$ cat config.mk
export PLATFORM = asap7
export DESIGN_NAME = multi_tone_pwm_flat
export DESIGN_NICKNAME = d
export VERILOG_FILES = /design/src/rtl/multi_tone_pwm_if.sv /design/src/rtl/multi_tone_pwm.sv /design/src/flat_wrapper.sv
export SDC_FILE = /design/constraint.sdc
export NUM_CORES = 1
export LEC_CHECK = 0
export BUFFER_PORTS_ARGS = -buffer_cell BUFx2_ASAP7_75t_R
export CAP_MARGIN = 20
export CORE_ASPECT_RATIO = 0.9
export CORE_MARGIN = 2
export CORE_UTILIZATION = 42
export CORNER = BC
export CTS_BUF_LIST = BUFx4_ASAP7_75t_R BUFx8_ASAP7_75t_R
export DETAILED_ROUTE_END_ITERATION = 6
export GPL_ROUTABILITY_DRIVEN = 0
export PLACE_DENSITY = 0.65
export RECOVER_POWER = 100
export SLEW_MARGIN = 20
export SYNTH_ARGS = -nofsm -noshare
export SYNTH_HDL_FRONTEND = slang
export SYNTH_SLANG_ARGS = --single-unit
$ cat constraint.sdc
# times in ps, capacitances in fF
create_clock -name i_clk -period 2250 [get_ports i_clk]
set_input_delay 225 -clock i_clk [delete_from_list [all_inputs] [get_ports i_clk]]
set_output_delay 225 -clock i_clk [all_outputs]
set_load 10 [all_outputs]
$ cat src/rtl/multi_tone_pwm_if.sv
// Control/output bundle for multi_tone_pwm: shadow-register write port in, PWM lines,
// period ticks and mix count out.
interface multi_tone_pwm_if #(
  parameter int CHANNELS = 4,
  parameter int FREQ_W   = 12,
  parameter int DUTY_W   = 8
);
  localparam int LCH_W = (CHANNELS > 1) ? $clog2(CHANNELS) : 1;
  localparam int MIX_W = $clog2(CHANNELS + 1);

  logic                load;
  logic [LCH_W-1:0]    load_ch;
  logic [FREQ_W-1:0]   load_freq;
  logic [DUTY_W-1:0]   load_duty;
  logic [CHANNELS-1:0] pwm;
  logic [CHANNELS-1:0] period_tick;
  logic [MIX_W-1:0]    mix;

  modport master (output load, load_ch, load_freq, load_duty,
                  input  pwm, period_tick, mix);
  modport slave  (input  load, load_ch, load_freq, load_duty,
                  output pwm, period_tick, mix);
endinterface

$ cat src/rtl/multi_tone_pwm.sv
// Multi-channel tone generator: per-channel remainder-preserving phase accumulator with
// double-buffered freq/duty committed only at a period wrap, plus a registered pwm popcount.
module mtp_chan #(
  parameter int FREQ_W = 12,
  parameter int DUTY_W = 8,
  parameter int ACC_W  = 25,
  parameter int CLK_HZ = 25000000
) (
  input  logic              i_clk,
  input  logic              i_rst_n,
  input  logic              i_load,
  input  logic [FREQ_W-1:0] i_freq,
  input  logic [DUTY_W-1:0] i_duty,
  output logic              o_pwm_nxt,
  output logic              o_pwm,
  output logic              o_tick
);
  localparam int             PROD_W  = ACC_W + DUTY_W;
  localparam logic [ACC_W:0] FULL    = (ACC_W+1)'(CLK_HZ);
  localparam logic [ACC_W-1:0] THR_RST = ACC_W'(CLK_HZ / 2);

  logic [ACC_W-1:0]  r_phase, r_thr;
  logic [FREQ_W-1:0] r_freq, r_sh_freq;
  logic [DUTY_W-1:0] r_sh_duty;
  logic              r_pend;

  logic              w_idle, w_wrap, w_commit, w_mute;
  logic [ACC_W:0]    w_sum;
  logic [FREQ_W-1:0] w_c_freq;
  logic [DUTY_W-1:0] w_c_duty;
  logic [PROD_W-1:0] w_prod;
  logic [ACC_W-1:0]  w_c_thr, w_phase_nxt, w_thr_eff;

  always_comb begin
    w_idle   = (r_freq == '0);
    w_sum    = {1'b0, r_phase} + (ACC_W+1)'(r_freq);
    w_wrap   = !w_idle && (w_sum >= FULL);
    // A load on the wrap cycle bypasses the shadow and commits directly
    w_c_freq = i_load ? i_freq : r_sh_freq;
    w_c_duty = i_load ? i_duty : r_sh_duty;
    w_prod   = PROD_W'(w_c_duty) * PROD_W'(CLK_HZ);
    w_c_thr  = ACC_W'(w_prod >> DUTY_W);
    w_commit = w_idle ? i_load : (w_wrap && (r_pend || i_load));
    w_mute   = w_commit && (w_c_freq == '0);
    if (w_idle || w_mute) w_phase_nxt = '0;
    else if (w_wrap)      w_phase_nxt = ACC_W'(w_sum - FULL);
    else                  w_phase_nxt = ACC_W'(w_sum);
    // The post-wrap phase belongs to the new period, so it uses the committed threshold
    w_thr_eff = (w_commit && !w_idle) ? w_c_thr : r_thr;
    o_pwm_nxt = !w_idle && !w_mute && (w_phase_nxt < w_thr_eff);
  end

  always_ff @(posedge i_clk or negedge i_rst_n) begin
    if (!i_rst_n) begin
      r_phase   <= '0;
      r_freq    <= '0;
      r_sh_freq <= '0;
      r_sh_duty <= DUTY_W'(1 << (DUTY_W - 1));
      r_thr     <= THR_RST;
      r_pend    <= 1'b0;
      o_pwm     <= 1'b0;
      o_tick    <= 1'b0;
    end else begin
      r_phase <= w_phase_nxt;
      o_pwm   <= o_pwm_nxt;
      o_tick  <= w_wrap;
      if (i_load) begin
        r_sh_freq <= i_freq;
        r_sh_duty <= i_duty;
      end
      if (w_commit) begin
        r_freq <= w_c_freq;
        r_thr  <= w_c_thr;
        r_pend <= 1'b0;
      end else if (i_load) begin
        r_pend <= 1'b1;
      end
    end
  end
endmodule

module multi_tone_pwm #(
  parameter int CHANNELS = 4,
  parameter int FREQ_W   = 12,
  parameter int DUTY_W   = 8,
  parameter int ACC_W    = 25,
  parameter int CLK_HZ   = 25000000
) (
  input logic              i_clk,
  input logic              i_rst_n,
  multi_tone_pwm_if.slave  bus
);
  localparam int LCH_W = (CHANNELS > 1) ? $clog2(CHANNELS) : 1;
  localparam int MIX_W = $clog2(CHANNELS + 1);

  logic [CHANNELS-1:0] w_pwm_nxt, w_pwm, w_tick;
  logic [MIX_W-1:0]    w_pop, r_mix;

  for (genvar g = 0; g < CHANNELS; g++) begin : g_ch
    mtp_chan #(
      .FREQ_W(FREQ_W), .DUTY_W(DUTY_W), .ACC_W(ACC_W), .CLK_HZ(CLK_HZ)
    ) u_ch (
      .i_clk     (i_clk),
      .i_rst_n   (i_rst_n),
      .i_load    (bus.load && (bus.load_ch == LCH_W'(g))),
      .i_freq    (bus.load_freq),
      .i_duty    (bus.load_duty),
      .o_pwm_nxt (w_pwm_nxt[g]),
      .o_pwm     (w_pwm[g]),
      .o_tick    (w_tick[g])
    );
  end

  always_comb begin
    w_pop = '0;
    for (int k = 0; k < CHANNELS; k++) w_pop = w_pop + MIX_W'(w_pwm_nxt[k]);
  end

  always_ff @(posedge i_clk or negedge i_rst_n) begin
    if (!i_rst_n) r_mix <= '0;
    else          r_mix <= w_pop;
  end

  assign bus.pwm         = w_pwm;
  assign bus.period_tick = w_tick;
  assign bus.mix         = r_mix;
endmodule

$ cat src/flat_wrapper.sv
// flat-port wrapper written by rule: the top's interface ports become plain ports
module multi_tone_pwm_flat 
#(
  parameter int CHANNELS = 4,
  parameter int FREQ_W   = 12,
  parameter int DUTY_W   = 8,
  parameter int ACC_W    = 25,
  parameter int CLK_HZ   = 25000000
)
  (i_clk, i_rst_n, bus_load, bus_load_ch, bus_load_freq, bus_load_duty, bus_pwm, bus_period_tick, bus_mix);
  multi_tone_pwm_if #(.CHANNELS(CHANNELS), .FREQ_W(FREQ_W), .DUTY_W(DUTY_W)) bus_i ();
  input logic i_clk;
  input logic i_rst_n;
  input wire logic [$bits(bus_i.load)-1:0] bus_load;
  input wire logic [$bits(bus_i.load_ch)-1:0] bus_load_ch;
  input wire logic [$bits(bus_i.load_freq)-1:0] bus_load_freq;
  input wire logic [$bits(bus_i.load_duty)-1:0] bus_load_duty;
  output wire logic [$bits(bus_i.pwm)-1:0] bus_pwm;
  output wire logic [$bits(bus_i.period_tick)-1:0] bus_period_tick;
  output wire logic [$bits(bus_i.mix)-1:0] bus_mix;
  assign bus_i.load = bus_load;
  assign bus_i.load_ch = bus_load_ch;
  assign bus_i.load_freq = bus_load_freq;
  assign bus_i.load_duty = bus_load_duty;
  assign bus_pwm = bus_i.pwm;
  assign bus_period_tick = bus_i.period_tick;
  assign bus_mix = bus_i.mix;
  multi_tone_pwm #(.CHANNELS(CHANNELS), .FREQ_W(FREQ_W), .DUTY_W(DUTY_W), .ACC_W(ACC_W), .CLK_HZ(CLK_HZ)) u_core (.i_clk(i_clk), .i_rst_n(i_rst_n), .bus(bus_i));
endmodule
* After elaboration in Yosys (flattened, before gate mapping) *
Index checks and enable logic that the tools add are counted.

storage, ports and cells
  output and inout port bits = 11
  bits of input ports = 25
  logic and storage cells = 148
  bits in registers = 343

operators by class
  reductions and logical operators = 57
  mux-type cells = 32
  $add $sub $neg = 11
  equality and inequality tests = 3
  multiply operators = 4
  magnitude comparators = 8

operator list
  cell                                                                      number
  25-bit two-way mux                                                        12
  8-bit by 19-bit multiplier with 27-bit output (second input constant)     4
  25-bit by 12-bit adder with 26-bit output                                 4
  26-bit by 25-bit >= comparator with 1-bit output (second input constant)  4
  25-bit less-than comparator                                               4
  25-bit subtractor (second input constant)                                 4
  12-bit logical NOT                                                        8
  12-bit two-way mux                                                        4
  8-bit two-way mux                                                         4
  1-bit logical AND                                                         28
  1-bit two-way mux                                                         12
  1-bit logical NOT                                                         8
  1-bit logical OR                                                          8
  2-bit nonzero test                                                        4
  3-bit by 1-bit adder with 3-bit output                                    2
  2-bit == test (second input constant)                                     2
  1-bit by 1-bit adder with 2-bit output                                    1
  2-bit by 1-bit == test with 1-bit output (second input constant)          1
  2-bit logical NOT                                                         1

* Depth between registers and ports, before layout *
Gate-level depths: netlist of the first run.

  word-level depth = 13
  gate-level depth with buffers = 40
  mapped depth without buffers = 35

* Hierarchy *
A second synthesis of the first run with hierarchy kept.

unflattened totals
  cell total of the unflattened synthesis = 4007
  area total of the unflattened synthesis = 533.570 um2

modules (own cells, without submodules)
  module                           instances  seq. area each (um2)  area an instance (um2)  cells an instance
  mtp_chan at u_core.g_ch[1].u_ch  1          32.222                136.994                 1021
  mtp_chan at u_core.g_ch[2].u_ch  1          32.222                134.661                 1003
  mtp_chan at u_core.g_ch[0].u_ch  1          32.222                131.876                 1003
  mtp_chan at u_core.g_ch[3].u_ch  1          32.222                127.356                 959
  multi_tone_pwm                   1          1.137                 2.683                   21

* Worst setup path after synthesis of the first run *
Ideal clock, no wire load.

  path type = input-to-reg
  start = input port bus_load_ch[0]
  end = register u_core.r_mix[1] (netlist: u_core.bus.mix[1])
  slack = 1047.8 ps
  path buffers = 6
  stages on the path = 36
  required time = 2244.7 ps
  arrival = 1196.9 ps
  library setup time = 5.3 ps
  path through = BUFx2 -> NAND3x1 -> BUFx2 -> BUFx2 -> BUFx2 -> NAND2x1 -> OA21x2 -> BUFx2 -> INVx1 -> FAx1 -> BUFx2 -> INVx1 -> OR3x1 -> OA211x2 -> XNOR2x2 -> FAx1 -> FAx1 -> AND2x2 -> MAJx2 -> MAJx2 -> MAJx2 -> OR2x2 -> AO21x1 -> AOI21x1 -> OAI21x1 -> XOR2x2 -> AO21x1 -> XNOR2x2 -> OR3x1 -> AO221x1 -> OR4x1 -> OR5x1 -> OA211x2 -> FAx1 -> OR4x1 -> OA22x2

RTL lines
  what                                           RTL line               RTL
  start, declared                                flat_wrapper.sv:15     input wire logic [$bits(bus_i.load_ch)-1:0] bus_load_ch;
  2-bit == test                                  multi_tone_pwm.sv:105  .i_load (bus.load && (bus.load_ch == LCH_W'(g))),
  1-bit logical AND                              multi_tone_pwm.sv:105
  8-bit two-way mux                              -
  net u_core.g_ch[3].u_ch.w_c_duty[2]            multi_tone_pwm.sv:30   logic [DUTY_W-1:0] w_c_duty;
  8-bit by 19-bit multiplier with 27-bit output  multi_tone_pwm.sv:41   w_prod = PROD_W'(w_c_duty) * PROD_W'(CLK_HZ);
  25-bit two-way mux                             multi_tone_pwm.sv:49   w_thr_eff = (w_commit && !w_idle) ? w_c_thr : r_thr;
  25-bit less-than comparator                    multi_tone_pwm.sv:50   o_pwm_nxt = !w_idle && !w_mute && (w_phase_nxt < w_thr_eff);
  1-bit logical AND                              multi_tone_pwm.sv:50
  net u_core.g_ch[3].u_ch.o_pwm_nxt              multi_tone_pwm.sv:14   output logic o_pwm_nxt,
  3-bit by 1-bit adder with 3-bit output         multi_tone_pwm.sv:116  for (int k = 0; k < CHANNELS; k++) w_pop = w_pop + MIX_W'(w_pwm_nxt[k]);
  net u_core.w_pop[1]                            multi_tone_pwm.sv:97   logic [MIX_W-1:0] w_pop, r_mix;
  end signal, assigned                           multi_tone_pwm.sv:121  else r_mix <= w_pop;
  end, declared                                  multi_tone_pwm.sv:97

The timed path passes the listed nets, and every way through them passes these cells.
A chain may end at the register's enable or synchronous reset.

* Worst setup path in the final report of the first run *
  start = input port bus_load_ch[1]
  end = register u_core.r_mix[1] (netlist: u_core.bus.mix[1])

on the way
  longest elaborated chain between the ends = 13

ends and longest elaborated chain
  what                                                                                                   RTL line
  2-bit logical NOT *                                                                                    multi_tone_pwm.sv:105
  1-bit logical AND *                                                                                    multi_tone_pwm.sv:105
  parallel branches: the longest is 7 deep, another holds 8-bit by 19-bit multiplier with 27-bit output  -
  1-bit logical AND *                                                                                    multi_tone_pwm.sv:50
  net u_core.g_ch[0].u_ch.o_pwm_nxt                                                                      multi_tone_pwm.sv:14
  1-bit by 1-bit adder with 2-bit output *                                                               multi_tone_pwm.sv:116
  3-bit by 1-bit adder with 3-bit output * (2 in series)                                                 multi_tone_pwm.sv:116
  net u_core.w_pop[1]                                                                                    multi_tone_pwm.sv:97

Mark *: on every way through the listed nets, which the timed path passes.

==> metrics.txt, run 1 <==
run status finished, violations left; violated checks slew limit; clk root buf BUFx8; Placed Instance Area 546 um2; Post-Syn Area 536 um2; synthesized area per cell 0.131 um2; ys async rst share 100%; DIE WIDTH 41.7 um; first-pass GRT wire length 18,300 um; Worst Max-Slew Pin Slew 407 ps; Synth cell types 53; CTS H-tree lvls 2; DRT iter0 DRCs 1,239; Post-DP HPWL 9050 um; largest cells by area after synthesis DFFASRHQNx1, XNOR2x2, AO21x1, FAx1, AND2x2; Core Util, Final 44.3%; Slew headroom -27.3%; DIE HEIGHT 37.9 um; Initial DRT Pass Iterations 4; top_reg_cell synth DFFASRHQNx1; WL/cell 2.56 um; ANT nets after route 0; Syn-to-layout area delta 3.94%; Die ar. 1580 um2; Total GRT Usage 8.72%; Worst path slowest cell FAx1; Ys Warns 1; minimum clock period 1368 ps; Post-layout nets 4,454; IO Pins 36; Core Rows 124; Hold Path Class reg -> reg; hold buffer count at cts 0; CTS tree done; share of cells above drive strength 1 35.2%; Setup-failing EPs final 0; DRC 0; CP max FO 28; post-synth top area share 24.2%; TritonCTS Buffers 44; Startpoint Class input pin; largest net degree at the start of global routing 89; Period Utilization, post-route 60.8%; gr ovfl total 0; clk slew on worst S/H paths 12 ps; number of synthesized register bits 343; register area share after synthesis 24.2%; Clk Latency, worst-skew pair 70 ps; Finished Cell Area 557 um2; core area 1260 um2; Ant. Diodes 0; final hold vios 0; vias in the first global route 33.2k; Post-CTS Setup Inserts 0; Initial Util 42.6%; Max Clock Skew 6.44 ps; worst hold slack 37.8 ps; Required @ worst endpoint 2312 ps; vias per inst 8.34; post-CTS resize count 0; unrepaired setup endpoints after global routing no; max-cap violations 0; critical path endpoint category flop; CP peak stage delay 186 ps; CTS Buffer Depth 3; Max Freq 0.731 GHz; WS Path Type in -> reg; Via Count 38.8k; gate count of the mapped netlist 4,107; crit path DAT 1430 ps; count of pins over their slew limit 69; Buffers on Ports 35; final wirelength 11,900 um; TritonCTS Sinks 343; setup TNS 0 ps; Yosys top cell by area DFFASRHQNx1; most used cell, CP INVx1
[state kept, by name, summed over array words and instances (netlist names)]
signal                      count
u_core.g_ch.u_ch.r_thr        100
u_core.g_ch.u_ch.r_sh_freq     48
u_core.bus.mix                  3
u_core.g_ch.u_ch.o_tick         4
u_core.g_ch.u_ch.r_phase      100
u_core.g_ch.u_ch.o_pwm          4
u_core.g_ch.u_ch.r_sh_duty     32
u_core.g_ch.u_ch.r_pend         4
u_core.g_ch.u_ch.r_freq        48
[stage by stage]
| stage | setup slack [ps] | instances |
|---|---|---|
| global route | 849 | 4649 |
| global placement | 861 | 4565 |
| detailed placement | 841 | 4567 |
| CTS | 911 | 4647 |
| finish | 882 | 4649 |
| floorplan | 1048 | 4449 |
[layer usage]
metal | track usage [%] | wire length (um)
M5 | 1.34 | 230
M3 | 16.7 | 5650
M7 | 0 | 0
M6 | 0 | 0
M2 | 23.0 | 4900
M4 | 1.38 | 1130
[layout by cell type (no fill, tap or decap), drive strengths merged, types with 11 or more instances in the layout]
cell type	n
AO32	26
AO31	21
OA211	124
NAND2	261
NOR3	33
AO221	36
INV	328
AO211	27
OAI22	11
OR3	130
OA22	16
AOI21	121
OAI21	99
XNOR2	312
NOR2	171
AND3	150
AOI211	28
OA31	15
OR5	39
BUF	113
AO21	341
NAND3	31
XOR2	118
AND5	25
OR2	140
AND4	52
AND2	291
FA	125
AO22	22
DFFASRHQN	343
OA21	212
MAJ	107
OR4	81
AOI22	19
TIEHI	343
[synthesized netlist by cell type (121+ instances only)]
cell type	instances
OA211x2	124
AOI21x1	121
INVx1	309
OA21x2	212
AND2x2	289
XNOR2x2	301
AO21x1	339
AND3x1	150
NOR2x1	170
OR3x1	128
BUFx2	199
OR2x2	140
FAx1	125
DFFASRHQNx1	343
NAND2x1	257
[worst max-delay path: cells and delay by family]
family | cells | cell delay (ps)
buffers and inverters | 5 | 244
adder cells (fa/ha/maj) | 3 | 338
AO/OA/AOI/OAI | 10 | 228
AND/OR/NAND/NOR | 9 | 253
XOR/XNOR | 4 | 117
[area by class of cell]
class	count	area, um2
clock buffer	65	11.0
clock inverter	15	1.06
fill	6258	701
inverter	313	13.7
multi-input combinational	3211	374
sequential	343	130
tap	311	9.07
tie	343	15.0
timing repair buffer	48	3.50
[cell families (layout without fill, tap and decap cells)]
logic type	count (synthesis)	in the layout	share of synthesized area, %
flip-flops	343	343	24.2
AND/OR/NAND/NOR	1404	1404	24.6
adder cells (fa/ha/maj)	232	232	7.38
other	1	343	0.00816
AO/OA/AOI/OAI	1145	1145	24.9
XOR/XNOR	430	430	12.9
buffers and inverters	552	441	5.96
[final timing paths]
path	start	end	slack (ps)	cells past startpoint
setup / recovery	bus_load_ch[1]	u_core.bus.mix[1]$_DFF_PN0_	882	31
setup reg to reg	u_core.g_ch[0].u_ch.r_sh_duty[3]$_DFF_PN0_	u_core.bus.mix[1]$_DFF_PN0_	1163	29
min in group asynchronous	i_rst_n	u_core.g_ch[3].u_ch.r_phase[14]$_DFF_PN0_	181	1
hold reg to reg	u_core.g_ch[2].u_ch.r_thr[20]$_DFFE_PN1P_	u_core.g_ch[2].u_ch.r_thr[20]$_DFFE_PN1P_	38	1
max in group asynchronous	i_rst_n	u_core.g_ch[0].u_ch.r_thr[5]$_DFFE_PN1P_	1680	4
hold / removal	u_core.g_ch[2].u_ch.r_thr[20]$_DFFE_PN1P_	u_core.g_ch[2].u_ch.r_thr[20]$_DFFE_PN1P_	38	1
Power of run 1 is left out: the tool's default activity adds up to more than one toggle a clock period on the data nets, which glitch-free logic cannot reach.
==> run 2: changes to the inputs <==
Settings changed: PLACE_DENSITY 0.65 to 0.67.
Clock period 2250 ps to 1130 ps, I/O delays scaled along.
==> metrics.txt, run 2 (synthesis results as in run 1) <==
run status finished, violations left; violated checks slew limit; WL/cell 2.56 um; Max Freq 0.939 GHz; Via Count 39.0k; final hold vios 0; share of cells above drive strength 1 35.4%; Post-DP HPWL 9120 um; Buffers on Ports 35; Worst setup endpoint u_core.bus.mix[1]$_DFF_PN0_; TritonCTS Sinks 343; minimum clock period 1065 ps; commonest non-fill, non-tap cells in the layout DFFASRHQNx1, TIEHIx1, AO21x1; gr ovfl total 0; final wirelength 12,000 um; worst slack, placed 27.5 ps; CTS tree done; Core Util, Final 44.4%; Setup-failing EPs final 0; clk slew on worst S/H paths 13 ps; count of pins over their slew limit 15; vias per inst 8.36; DRC 0; Total GRT Usage 8.76%; Slew headroom -2.11%; DRT iter0 DRCs 1,216; worst hold slack 37.7 ps; clk root buf BUFx8; Post-layout nets 4,476; max-cap violations 0; Period Utilization, post-route 94.2%; Initial DRT Pass Iterations 6; vias in the first global route 33.7k; Worst Reg-to-Reg Cells 29; crit path DAT 1125 ps; Clk Latency, worst-skew pair 68 ps; DIE HEIGHT 37.9 um; core area 1260 um2; CP peak stage delay 110 ps; critical path endpoint category flop; unrepaired setup endpoints after global routing no; cell family with most CP delay adder cells; setup TNS 0 ps; Post-CTS Setup Inserts 0; Required @ worst endpoint 1190 ps; instance count on the critical path 31; most used cell, CP INVx1; CTS H-tree lvls 2; Die ar. 1580 um2; RR Startpoint u_core.g_ch[0].u_ch.r_sh_duty[4]$_DFF_PN0_; CP Launch Point bus_load; WS Path Type in -> reg; Worst Path Buf+Inv 5; IO Pins 36; ANT nets after route 0; Initial Util 42.6%; Hold Path Origin u_core.g_ch[1].u_ch.r_thr[22]$_DFFE_PN0P_; CTS Buffer Depth 3; Syn-to-layout area delta 4.18%; TritonCTS Buffers 43; Startpoint Class input pin; Ant. Diodes 0; Hold Path Class reg -> reg; hold buffer count at cts 0; CP max FO 19; DIE WIDTH 41.7 um; Final Worst Setup Slack 65.1 ps; Worst path slowest cell FAx1; first-pass GRT wire length 18,400 um; Core Rows 124; post-CTS resize count 0; largest registers u_core.g_ch.u_ch.r_phase (100), u_core.g_ch.u_ch.r_thr (100); largest net degree at the start of global routing 93; Worst Max-Slew Pin Slew 327 ps; flop-to-flop setup slack 182 ps; Max Clock Skew 5.63 ps; FF-to-FF End u_core.bus.mix[1]$_DFF_PN0_
## run 2: per-stage QoR
step / area, um2 / instances
after global placement: 548 / 4589
after floorplan: 551 / 4449
after detailed placement: 548 / 4591
after global routing: 559 / 4667
after CTS: 560 / 4666
final: 559 / 4667
## run 2: how the worst min path moves through the flow
stage	endpoint	cells after the start
after detailed placement	u_core.g_ch[1].u_ch.r_thr[22]$_DFFE_PN0P_	1
final	u_core.g_ch[1].u_ch.r_thr[22]$_DFFE_PN0P_	1
after CTS	u_core.g_ch[1].u_ch.r_thr[22]$_DFFE_PN0P_	1
after global routing	u_core.g_ch[1].u_ch.r_thr[22]$_DFFE_PN0P_	1
after global placement	u_core.g_ch[1].u_ch.r_thr[23]$_DFFE_PN1P_	1
after floorplan	u_core.g_ch[1].u_ch.r_thr[17]$_DFFE_PN1P_	1
## run 2: per-layer routing
layer	GRT usage (%)	routed length, um	vias up	share of wire [%]
M4	1.30	1160	164	9.7
M6	0	0	0	0
M5	1.28	224	2	1.9
M1	-	-	14200	-
M3	17.2	5730	2235	48
M2	22.8	4840	22500	40
M7	0	0	-	0
## run 2: cell type report
type | count | area (um2)
clock buffer | 67 | 11.0
clock inverter | 8 | 0.569
fill | 6370 | 700
inverter | 313 | 13.7
multi-input combinational | 3211 | 374
sequential | 343 | 130
tap | 311 | 9.07
tie | 343 | 15.0
timing repair buffer | 71 | 5.34
Power of run 2 is left out for the same reason.
